<file path="src/rtl/remap_decode_pkg.sv">
// Shared widths and field layout of the ReMap code word {k, m2}.
package remap_decode_pkg;

  localparam int unsigned NUM_LENGTH  = 32;
  localparam int unsigned K_LENGTH    = 5;
  localparam int unsigned M2_LENGTH   = NUM_LENGTH - K_LENGTH;
  localparam int unsigned M1_LENGTH   = 31;
  localparam int unsigned K_MSB       = NUM_LENGTH - 1;
  localparam int unsigned M2_MSB      = M2_LENGTH - 1;
  // Linear mantissa bits the encoder discards below the m2 precision.
  localparam int unsigned DROP_LENGTH = M1_LENGTH - M2_LENGTH;

  typedef struct packed {
    logic [K_LENGTH-1:0]  k;
    logic [M2_LENGTH-1:0] m2;
  } code_t;

endpackage

</file>
<file path="src/rtl/remap_decode_inv_remap.sv">
// Inverse mantissa remap: m2 holds the Gray code of the top M2_LENGTH bits of m1,
// so a prefix XOR from the MSB recovers them; the dropped low bits return as zero.
module remap_decode_inv_remap
  import remap_decode_pkg::*;
(
  input  logic [M2_LENGTH-1:0] m2,
  output logic [M1_LENGTH-1:0] m1
);

  logic [M2_LENGTH-1:0] bin;

  always_comb begin
    bin         = '0;
    bin[M2_MSB] = m2[M2_MSB];
    for (int i = int'(M2_MSB) - 1; i >= 0; i--) begin
      bin[i] = bin[i+1] ^ m2[i];
    end
    m1 = {bin, {DROP_LENGTH{1'b0}}};
  end

endmodule

</file>
<file path="src/rtl/remap_decode.sv">
// ReMap decoder: capture, unmap, expand; 3-stage valid/ready pipeline that
// collapses bubbles and sustains one word per cycle.
module remap_decode
  import remap_decode_pkg::*;
(
  input  logic                  clk_i,
  input  logic                  rst_i,
  input  logic                  code_valid_i,
  output logic                  code_ready_o,
  input  logic [NUM_LENGTH-1:0] code_i,
  output logic                  num_valid_o,
  input  logic                  num_ready_i,
  output logic [NUM_LENGTH-1:0] num_o,
  output logic                  err_o
);

  code_t code;
  assign code = code_i;

  logic v1_q, v2_q, v3_q;
  logic ready1, ready2, ready3;

  logic [K_LENGTH-1:0]   k1_q, k2_q;
  logic [M2_LENGTH-1:0]  m2_1_q;
  logic [M1_LENGTH-1:0]  m1_d, m1_2_q;
  logic                  err1_d, err1_q, err2_q, err3_q;
  logic [K_LENGTH-1:0]   shamt;
  logic [NUM_LENGTH-1:0] num_d, num_q;

  assign ready3       = !v3_q || num_ready_i;
  assign ready2       = !v2_q || ready3;
  assign ready1       = !v1_q || ready2;
  assign code_ready_o = ready1;

  assign err1_d = (code.k == '0) && (code.m2 != '0);

  remap_decode_inv_remap u_inv_remap (
    .m2 (m2_1_q),
    .m1 (m1_d)
  );

  // Leading one lands at bit k; mantissa bits pushed below bit 0 are already lost upstream.
  assign shamt = K_LENGTH'(M1_LENGTH) - k2_q;
  assign num_d = {1'b1, m1_2_q} >> shamt;

  always_ff @(posedge clk_i) begin
    if (rst_i) begin
      v1_q   <= 1'b0;
      v2_q   <= 1'b0;
      v3_q   <= 1'b0;
      k1_q   <= '0;
      m2_1_q <= '0;
      err1_q <= 1'b0;
      k2_q   <= '0;
      m1_2_q <= '0;
      err2_q <= 1'b0;
      num_q  <= '0;
      err3_q <= 1'b0;
    end else begin
      if (ready1) v1_q <= code_valid_i;
      if (ready1 && code_valid_i) begin
        k1_q   <= code.k;
        m2_1_q <= code.m2;
        err1_q <= err1_d;
      end
      if (ready2) v2_q <= v1_q;
      if (ready2 && v1_q) begin
        k2_q   <= k1_q;
        m1_2_q <= m1_d;
        err2_q <= err1_q;
      end
      if (ready3) v3_q <= v2_q;
      if (ready3 && v2_q) begin
        num_q  <= num_d;
        err3_q <= err2_q;
      end
    end
  end

  assign num_valid_o = v3_q;
  assign num_o       = num_q;
  assign err_o       = err3_q;

endmodule
</file>
<file path="config.mk">
export PLATFORM = ihp-sg13g2
export DESIGN_NAME = remap_decode
export DESIGN_NICKNAME = d
export VERILOG_FILES = /design/src/rtl/remap_decode_pkg.sv /design/src/rtl/remap_decode_inv_remap.sv /design/src/rtl/remap_decode.sv
export SDC_FILE = /design/constraint.sdc
export NUM_CORES = 1
export LEC_CHECK = 0
export BUFFER_PORTS_ARGS = -buffer_cell sg13g2_buf_2
export CORE_UTILIZATION = 35
export CTS_CLUSTER_SIZE = 7
export DETAILED_ROUTE_END_ITERATION = 12
export PLACE_DENSITY = 0.51
export SLEW_MARGIN = 0
export SYNTH_ARGS = -nofsm -noshare
export SYNTH_HDL_FRONTEND = slang
export SYNTH_SLANG_ARGS = --single-unit
</file>
<file path="constraint.sdc">
create_clock -name clk_i -period 2.3 [get_ports clk_i]
set_clock_uncertainty 0.1 [all_clocks]
set_input_delay 0.46 -clock clk_i [delete_from_list [all_inputs] [get_ports clk_i]]
set_output_delay 0.46 -clock clk_i [all_outputs]
set_load 0.01 [all_outputs]
</file>
======== Word-level counts from Yosys, hierarchy flattened ========
Cells that the tools add are included.
storage, ports and cells
  word-level logic and storage cells ...... 51
  output and inout bits ................... 35
  bits of input ports ..................... 36
  bits in registers ....................... 102
cells by class
  shifts and indexed selects .............. 1
  bitwise logic cells ..................... 26
  reduce and logical (&&, ||, !) cells .... 12
  $add $sub $neg .......................... 1
operators by type and width
  operator                                number
  >> shifter 32 x 5 -> 32 bit             1
  nonzero test 27 bit                     1
  bitwise XOR 1 bit                       26
  logical NOT 5 bit                       1
  subtractor 5 bit, first input constant  1
  logical AND 1 bit                       4
  logical NOT 1 bit                       3
  logical OR 1 bit                        3

======== Logic depth before layout (Yosys ltp) ========
Gate-level depths: netlist of the first run.
  depth in word-level cells ............... 26
  mapped depth ............................ 10
  depth with buffers taken out ............ 8

======== Cells and area by module ========
From an unflattened synthesis of the first run, not the netlist that was laid out.
unflattened totals
  cells, all modules ...................... 741
  area, all modules ....................... 12665.6 µm²
by module, submodules not included
  module                  seq. area each (µm²)  cells each  times used  area each (µm²)
  remap_decode            5192.8                680         1           11869.1
  remap_decode_inv_remap  0.0                   61          1           796.5

======== Worst setup path before layout of the first run ========
OpenSTA, ideal clock, no wires.
  path kind ............................... reg2reg
  start ................................... reg m2_1_q[26]
  end ..................................... reg m1_2_q[10]
  data arrival time ....................... 1.602 ns
  period minus slack after synthesis ...... 1.827 ns
  stages on the path, launching flop included .. 10
  buffers on the path ..................... 1
  data required time ...................... 2.075 ns
  setup time .............................. 0.125 ns
  slack ................................... 0.473 ns
  path through ............................ dfrbpq_1 > xnor2_1 > a21oi_1 > or4_1 > nand4_1 > buf_8 > xnor2_1 > xnor2_1 > xor2_1 > o21ai_1
between the ends
  longest elaborated chain between the ends .. 20
ends and longest elaborated chain
  what                              RTL line                      text
  from (decl)                       remap_decode.sv:24            logic [M2_LENGTH-1:0] m2_1_q;
  from (signal assigned)            remap_decode.sv:63            m2_1_q <= code.m2;
  bitwise XOR 1 bit (20 in series)  remap_decode_inv_remap.sv:16  bin[i] = bin[i+1] ^ m2[i];
  to (signal assigned)              remap_decode.sv:69            m1_2_q <= m1_d;
  to (decl)                         remap_decode.sv:25            logic [M1_LENGTH-1:0] m1_d, m1_2_q;
Every way passes these cells.
A chain may end at the register's enable or synchronous reset.

======== Worst setup path in the final report of the first run ========
  start ................................... reg m2_1_q[9]
  end ..................................... reg m1_2_q[7]
between the ends
  longest elaborated chain between the ends .. 7
ends and longest elaborated chain
  what                             RTL line
  bitwise XOR 1 bit (7 in series)  remap_decode_inv_remap.sv:16
Every way passes these cells.

==> results by group, run 1 <==
Clock network
  • CTS tree: done
  • # resized after CTS: 0
  • Hold buffer count at cts: 0
  • CTS root buffer: buf_8
  • Worst-path clk slew: roughly 0.03 ns
  • Clock buffer depth: 2
  • Skew-Pair Late Insertion Delay: 0.30 ns
  • Total CTS buffers: 17
  • TritonCTS Sinks: ~100
  • Total number of H-tree levels: 4
  • Setup Buffers After CTS: 0

Setup path
  • Crit-path cells: xnor2_1, xnor2_1, xnor2_1, xnor2_1, xnor2_1, buf_1, xnor2_1, xnor2_1, a21oi_1
  • Delay-heaviest family, CP: XOR/XNOR gates
  • Critical Path Sink Type: register
  • Slowest Stage Delay on Critical Path: around 0.23 ns
  • CP arrival: 2.01 ns
  • Startpoint Class: register
  • Crit-path most repeated cell: xnor2_1
  • Setup crit start: m2_1_q[9]
  • R2R Path Start: m2_1_q[9]
  • Slowest-stage cell, CP: dfrbpq_1
  • Req. time, crit path: 2.37 ns
  • CP max FO: 5
  • Crit path buffers/inverters: 1
  • Critical path class: reg2reg

Floorplan
  • Tapcells: 0
  • Initial Util: 36.0%
  • Row count: 47
  • Std-Cell Core Area: about 0.032 mm2
  • Die width: 217 um
  • # IOs: 71
  • Die height: roughly 220 um
  • Full die area: roughly 0.047 mm2

STA
  • Fin crit period: 1.94 ns
  • Period utilisation layout: 84.2%
  • Fmax: approximately 520 MHz
  • Final hold slack: approximately 0.2 ns
  • Slew @ Worst Pin: around 0.3 ns
  • Pins over their fanout limit: 1
  • Fin. max-slew vios: 0
  • RSZ-0062 raised after global routing: no
  • Final setup fails: 0
  • Final setup TNS: 0 ns
  • Worst relative slew slack: between 80% and 90%
  • Hold Vio Cnt, Final: 0

Cells and area
  • Fin cells: 939
  • Share of layout cells above drive strength 1: approximately a tenth
  • Design Area, Final: roughly 0.014 mm2
  • Synth-to-layout area growth: 19.8%
  • Most frequent cells in the layout: nand2_1, dfrbpq_1, tiehi
  • Most common library cell in the layout ignoring fill and taps: nand2_1
  • Nets: between 900 and 1,000
  • Ant. Diodes: 0
  • Fillers: between 2,000 and 2,500

Yosys
  • Top cell type's share of synthesized area: around 43%
  • Largest cells by area after synthesis: dfrbpq_1, nand2_1, mux2_1, mux4_1, a21oi_1
  • Post-Synthesis Mean Instance Area: 16.2 um2
  • Distinct cells, synth: 31
  • Yosys warns: 1
  • Post-Syn Area: between 0.01 and 0.015 mm2
  • Cell taking the most area after synthesis: dfrbpq_1
  • Synth Register Bits: around 100
  • Mapped Cells: between 700 and 800
  • Sequential element share of the synthesized area: a little over two fifths

Drt
  • ANT nets after route: 0
  • Post-DR vias/cell: 5.83
  • Total number of vias: 5,474
  • Residual DRC: 0
  • WL Metal3: roughly 11,000 um
  • Iter 0 DRT Violations: 196
  • TritonRoute pass-1 iters: 4
  • Metal4 wire length: 280 um
  • Routed length per placed instance: approximately 25 um
  • Routed wire length: approximately 23,000 um
  • Metal2 Routed Length: approximately 12,000 um

Hold path
  • Worst hold path type: reg2reg
  • Hold Crit Start: k1_q[0]

Power
  • PwrDens: roughly 340 mW/mm2
  • Peak supply drop: approximately 0.0053 V
  • Leakage power: ~1200 nW

GRT
  • Largest net degree at the start of global routing: 17
  • GR Overflow Total: 0
  • First-pass GRT wire length: roughly 37,000 um
  • Tot GR Track Use: between 6 and 7%
  • Vias in the first global route: roughly 5,900
  • Antenna violations before repair: 0

Run status
  • Failing checks: fanout limit
  • Outcome: finished, violations left

Placement
  • Port Buf Inserts: 70
  • DP Area: approximately 0.013 mm2
  • Gpl congestion: 0.516
  • DP HPWL: approximately 19,000 um
  • Placed Cells: 912

Job
  • MaxCap Viol Count: 0
layer usage:
layer	part of all wire, %	up-vias	GRT usage (%)
Metal2	53	2455	15.8
Metal4	1.2	0	0.0651
Metal3	46	74	11.1
Metal1	-	2945	-
Metal5	0	-	0
worst reg2reg max path, stage by stage, from the launching register on:
cell and delay (ns):
dfrbpq_1 0.23, xnor2_1 0.17, xnor2_1 0.19, xnor2_1 0.19, xnor2_1 0.17, xnor2_1 0.20, buf_1 0.17, xnor2_1 0.18
xnor2_1 0.14, a21oi_1 0.08
where the power goes:
group          switching [W]  internal, W  total [W]
Clock               0.000543      0.00105    0.00160
Combinational       0.000327     0.000294   0.000621
Sequential         0.0000715      0.00252    0.00260
Total               0.000941      0.00387    0.00481
cells by family (layout without fill, tap and decap cells):
logic type                Yosys count  in the layout  synth area share (%)
AOI/OAI and AO/OA                 164            164                  13.5
xor gates and xnor gates           41             41                  5.11
buffers and inverters              73            194                  4.75
DFF                               102            102                  42.9
muxes                              74             74                  15.5
other                               1            102                0.0623
and+or+nand+nor                   262            262                  18.3
flip-flops by register name (all words and copies together) (netlist names):
signal	cells
k1_q	5
num_o	32
v2_q	1
m1_2_q	27
err_o	1
num_valid_o	1
m2_1_q	27
k2_q	5
err2_q	1
v1_q	1
err1_q	1
stage by stage:
step | power, W | util [%] | worst slack, ns
after global routing | 0.00500 | 43.2 | 0.117
after CTS | 0.00486 | 43.2 | 0.293
after global placement | 0.00323 | 40.7 | 0.351
final | 0.00481 | 43.2 | 0.364
after detailed placement | 0.00324 | 40.7 | 0.308
after floorplan | 0.00308 | - | 0.473
area by class of cell:
class / count / area [um2] / area share [%]
inverters: 15 / 81.6 / 0.585
repair buffers: 152 / 1240 / 8.92
clock buffers: 17 / 749 / 5.37
clock inverters: 10 / 54.4 / 0.390
flip-flops and latches: 102 / 5000 / 35.8
tie cells: 102 / 740 / 5.30
multi-input cells: 541 / 6090 / 43.6
cells in the mapped netlist, drive strengths merged:
master,instances
o21ai,33
tiehi,1
inv,15
nand4,6
mux2,51
nand3,12
or2,3
nor4,8
nor2b,9
mux4,23
nand3b,3
buf,58
nor3,8
xor2,9
nor2,51
a221oi,4
dfrbpq,102
or4,2
xnor2,32
nand2b,12
or3,2
a22oi,33
and2,15
and4,1
and3,1
a21oi,94
nand2,129
path summary, 6_finish.rpt:
kind	endpoint	slack, ns	cells past startpoint
setup reg to reg	m1_2_q[7]	0.36	9
hold / removal	k2_q[0]	0.20	2
hold reg to reg	k2_q[0]	0.20	2
setup / recovery	m1_2_q[7]	0.36	9
Power figures use the tool's default switching activity.
==> run 2: changes to the inputs <==
--- a/config.mk
+++ b/config.mk
@@ -9,7 +9,7 @@
 export CORE_UTILIZATION = 35
 export CTS_CLUSTER_SIZE = 7
 export DETAILED_ROUTE_END_ITERATION = 12
-export PLACE_DENSITY = 0.51
+export PLACE_DENSITY = 0.53
 export SLEW_MARGIN = 0
 export SYNTH_ARGS = -nofsm -noshare
 export SYNTH_HDL_FRONTEND = slang
==> constraint.sdc (replaced) <==
create_clock -name clk_i -period 1.6 [get_ports clk_i]
set_clock_uncertainty 0.1 [all_clocks]
set_input_delay 0.32 -clock clk_i [delete_from_list [all_inputs] [get_ports clk_i]]
set_output_delay 0.32 -clock clk_i [all_outputs]
set_load 0.01 [all_outputs]
==> results by group, run 2 (same netlist as run 1, synthesis figures left out) <==
Power
  • Peak supply drop: 0.0175 V (+230%)
  • P_int: 0.00573 W (+48%)
  • Sw power: 0.00143 W (+52%)
  • PwrDens: 485 mW/mm2 (+41%)
  • Leakage power: 1160 nW (-3.3%)
  • Clock share of power: 33.0% (-0.2 points)
  • Switching share of total power: 19.9% (+0.39 points)
  • Total power: 0.00716 W (+49%)
  • Comb power frac: 14.9% (+2.0 points)
  • Sequential power share: 52.1% (-1.8 points)

STA
  • Worst relative slew slack: 88.7% (+1.0 points)
  • Hold Vio Cnt, Final: 0 (unchanged)
  • Final setup fails: 0 (unchanged)
  • Pins over their fanout limit: 1 (unchanged)
  • Fin. max-slew vios: 0 (unchanged)
  • RSZ-0062 raised after global routing: yes
  • Worst setup margin: 0.0148 ns (-0.349 ns)
  • Period utilisation layout: 99.1% (+15 points)
  • Slew @ Worst Pin: 0.283 ns (-0.0260 ns)
  • Fin crit period: 1.59 ns (-0.351 ns)
  • Fmax: 631 MHz (+22%)

Cells and area
  • FF+latch area: 0.00502 mm2 (+0.40%)
  • Most frequent cells in the layout: nand2_1, buf_1, tiehi
  • Multi-input logic area: 0.00612 mm2 (+0.51%)
  • Fillers: 2,002 (-1.2%)
  • Max FFs per register: 32 (unchanged)
  • Nets: 1,024 (+5.9%)
  • Share of layout cells above drive strength 1: 14.3% (+4.0 points)
  • Fin cells: 1,001 (+6.6%)
  • Most common library cell in the layout ignoring fill and taps: nand2_1
  • Ant. Diodes: 0 (unchanged)
  • Synth-to-layout area growth: 26.8%

Setup path
  • CP max FO: 3 (-2)
  • R2r setup slk: 0.01 ns (-0.35 ns)
  • R2R cell count: 9 (unchanged)
  • Critical path class: reg2reg
  • CP arrival: 1.67 ns (-0.34 ns)
  • Critical Path Sink Type: register
  • Req. time, crit path: 1.68 ns (-0.69 ns)
  • Startpoint Class: register
  • R2R Path Start: m2_1_q[9]
  • RR Endpoint: m1_2_q[8]

Clock network
  • Worst-path clk slew: 0.03 ns (about the same)
  • TritonCTS Sinks: 102 (unchanged)
  • CTS root buffer: buf_8
  • Total CTS buffers: 17 (unchanged)
  • CTS tree: done
  • Skew-Pair Late Insertion Delay: 0.31 ns (about the same)
  • Total number of H-tree levels: 4 (unchanged)
  • Clock buffer depth: 2 (unchanged)

GRT
  • Antenna violations before repair: 0 (unchanged)
  • Largest net degree at the start of global routing: 17 (unchanged)
  • GR Overflow Total: 0 (unchanged)
  • Vias in the first global route: 5,923 (+0.34%)
  • First-pass GRT wire length: 37,000 um (+0.90%)
  • Tot GR Track Use: 6.74% (+0.13 points)

Hold path
  • Worst hold path type: in2reg
  • Hold EP: k1_q[2]
  • Hold Crit Start: code_i[29]
  • WHS Path Cells: 3 (+1)

Floorplan
  • Initial Util: 36.0% (unchanged)
  • Full die area: 0.0473 mm2 (unchanged)
  • Std-Cell Core Area: 0.0323 mm2 (unchanged)
  • Die width: 217 um (unchanged)
  • Row count: 47 (unchanged)
  • Tapcells: 0 (unchanged)
  • # IOs: 71 (unchanged)
  • Die height: 217 um (unchanged)

Run status
  • Outcome: finished, violations left
  • Failing checks: fanout limit

Placement
  • DP HPWL: 18,900 um (+0.23%)
  • Gpl congestion: 0.509 (-1.5%)
  • Placed Cells: 952 (+4.4%)
  • Port Buf Inserts: 70 (unchanged)
  • Pre-CTS setup slack: 0.0156 ns (-0.292 ns)

Drt
  • Total number of vias: 5,592 (+2.2%)
  • ANT nets after route: 0 (unchanged)
  • Routed wire length: 23,700 um (+1.9%)
  • Residual DRC: 0 (unchanged)
  • Routed length per placed instance: 23.6 um (-4.4%)
  • Iter 0 DRT Violations: 274 (+40%)
  • TritonRoute pass-1 iters: 4 (unchanged)
  • Post-DR vias/cell: 5.59 (-4.2%)

Job
  • MaxCap Viol Count: 0 (unchanged)
==> run 2: cell count changes in the layout (fill, tap and decap cells not counted), sizes merged <==
cell  before  now
buf      169  231
==> run 2: layer usage <==
metal   wire length, um  share of wire (%)  track usage, %
Metal3            10700                 45            11.2
Metal5                0                  0               0
Metal4              255                1.1               0
Metal2            12700                 54            16.3
==> run 2: worst max-delay path, cell delays in order (launching register included) <==
cell,delay [ns]
dfrbpq_2,0.19
xnor2_1,0.12
xnor2_1,0.14
xnor2_1,0.15
xnor2_1,0.14
xnor2_1,0.15
buf_2,0.12
buf_2,0.08
or4_2,0.22
nand4_1,0.05
==> run 2: worst max path at each step <==
stage          startpoint    endpoint  slack (ns)  depth (start not counted)
2_1_floorplan  m2_1_q[26]  m1_2_q[11]       -0.13                          9
3_3_place_gp   m2_1_q[23]   m1_2_q[8]        0.04                          9
3_5_place_dp   m2_1_q[26]   m1_2_q[7]        0.02                          9
4_1_cts        m2_1_q[26]   m1_2_q[8]        0.01                          9
5_1_grt         m2_1_q[9]   m1_2_q[8]       -0.08                          9
6_report        m2_1_q[9]   m1_2_q[8]        0.01                          9
==> run 2: layout make-up <==
cell class	instances	area share [%]
multi-input combinational	541	41.5
tie	102	5.01
sequential	102	34.0
clock buffer	22	5.32
timing repair buffer	209	13.3
clock inverter	10	0.369
inverter	15	0.553
==> run 2: through the flow <==
stage | setup TNS (ns) | hold WS (ns) | cell area, um2 | util (%)
3_5_place_dp | 0 | 0.191 | 13700 | 42.5
3_3_place_gp | 0 | 0.188 | 13700 | 42.5
6_report | 0 | 0.0894 | 14800 | 45.7
4_1_cts | 0 | 0.0672 | 14600 | 45.1
5_1_grt | -0.596 | 0.0393 | 14800 | 45.7
2_1_floorplan | -0.607 | 0.173 | 12400 | -
==> run 2: timing repair <==
action / 4_1_cts / 5_1_grt
resized for setup: 0 / 21
pin swaps: 2 / 24
setup buffers: 2 / 15
setup endpoints to repair: 2 / 23
hold buffers: 0 / 0
==> run 2: power groups by stage <==
stage	clock network (W)	logic (W)	registers [W]
6_report	0.00236	0.00107	0.00373
2_1_floorplan	0	0.000705	0.00372
5_1_grt	0.00252	0.00117	0.00375
3_3_place_gp	0	0.000982	0.00377
3_5_place_dp	0	0.000989	0.00377
4_1_cts	0.00241	0.00101	0.00374
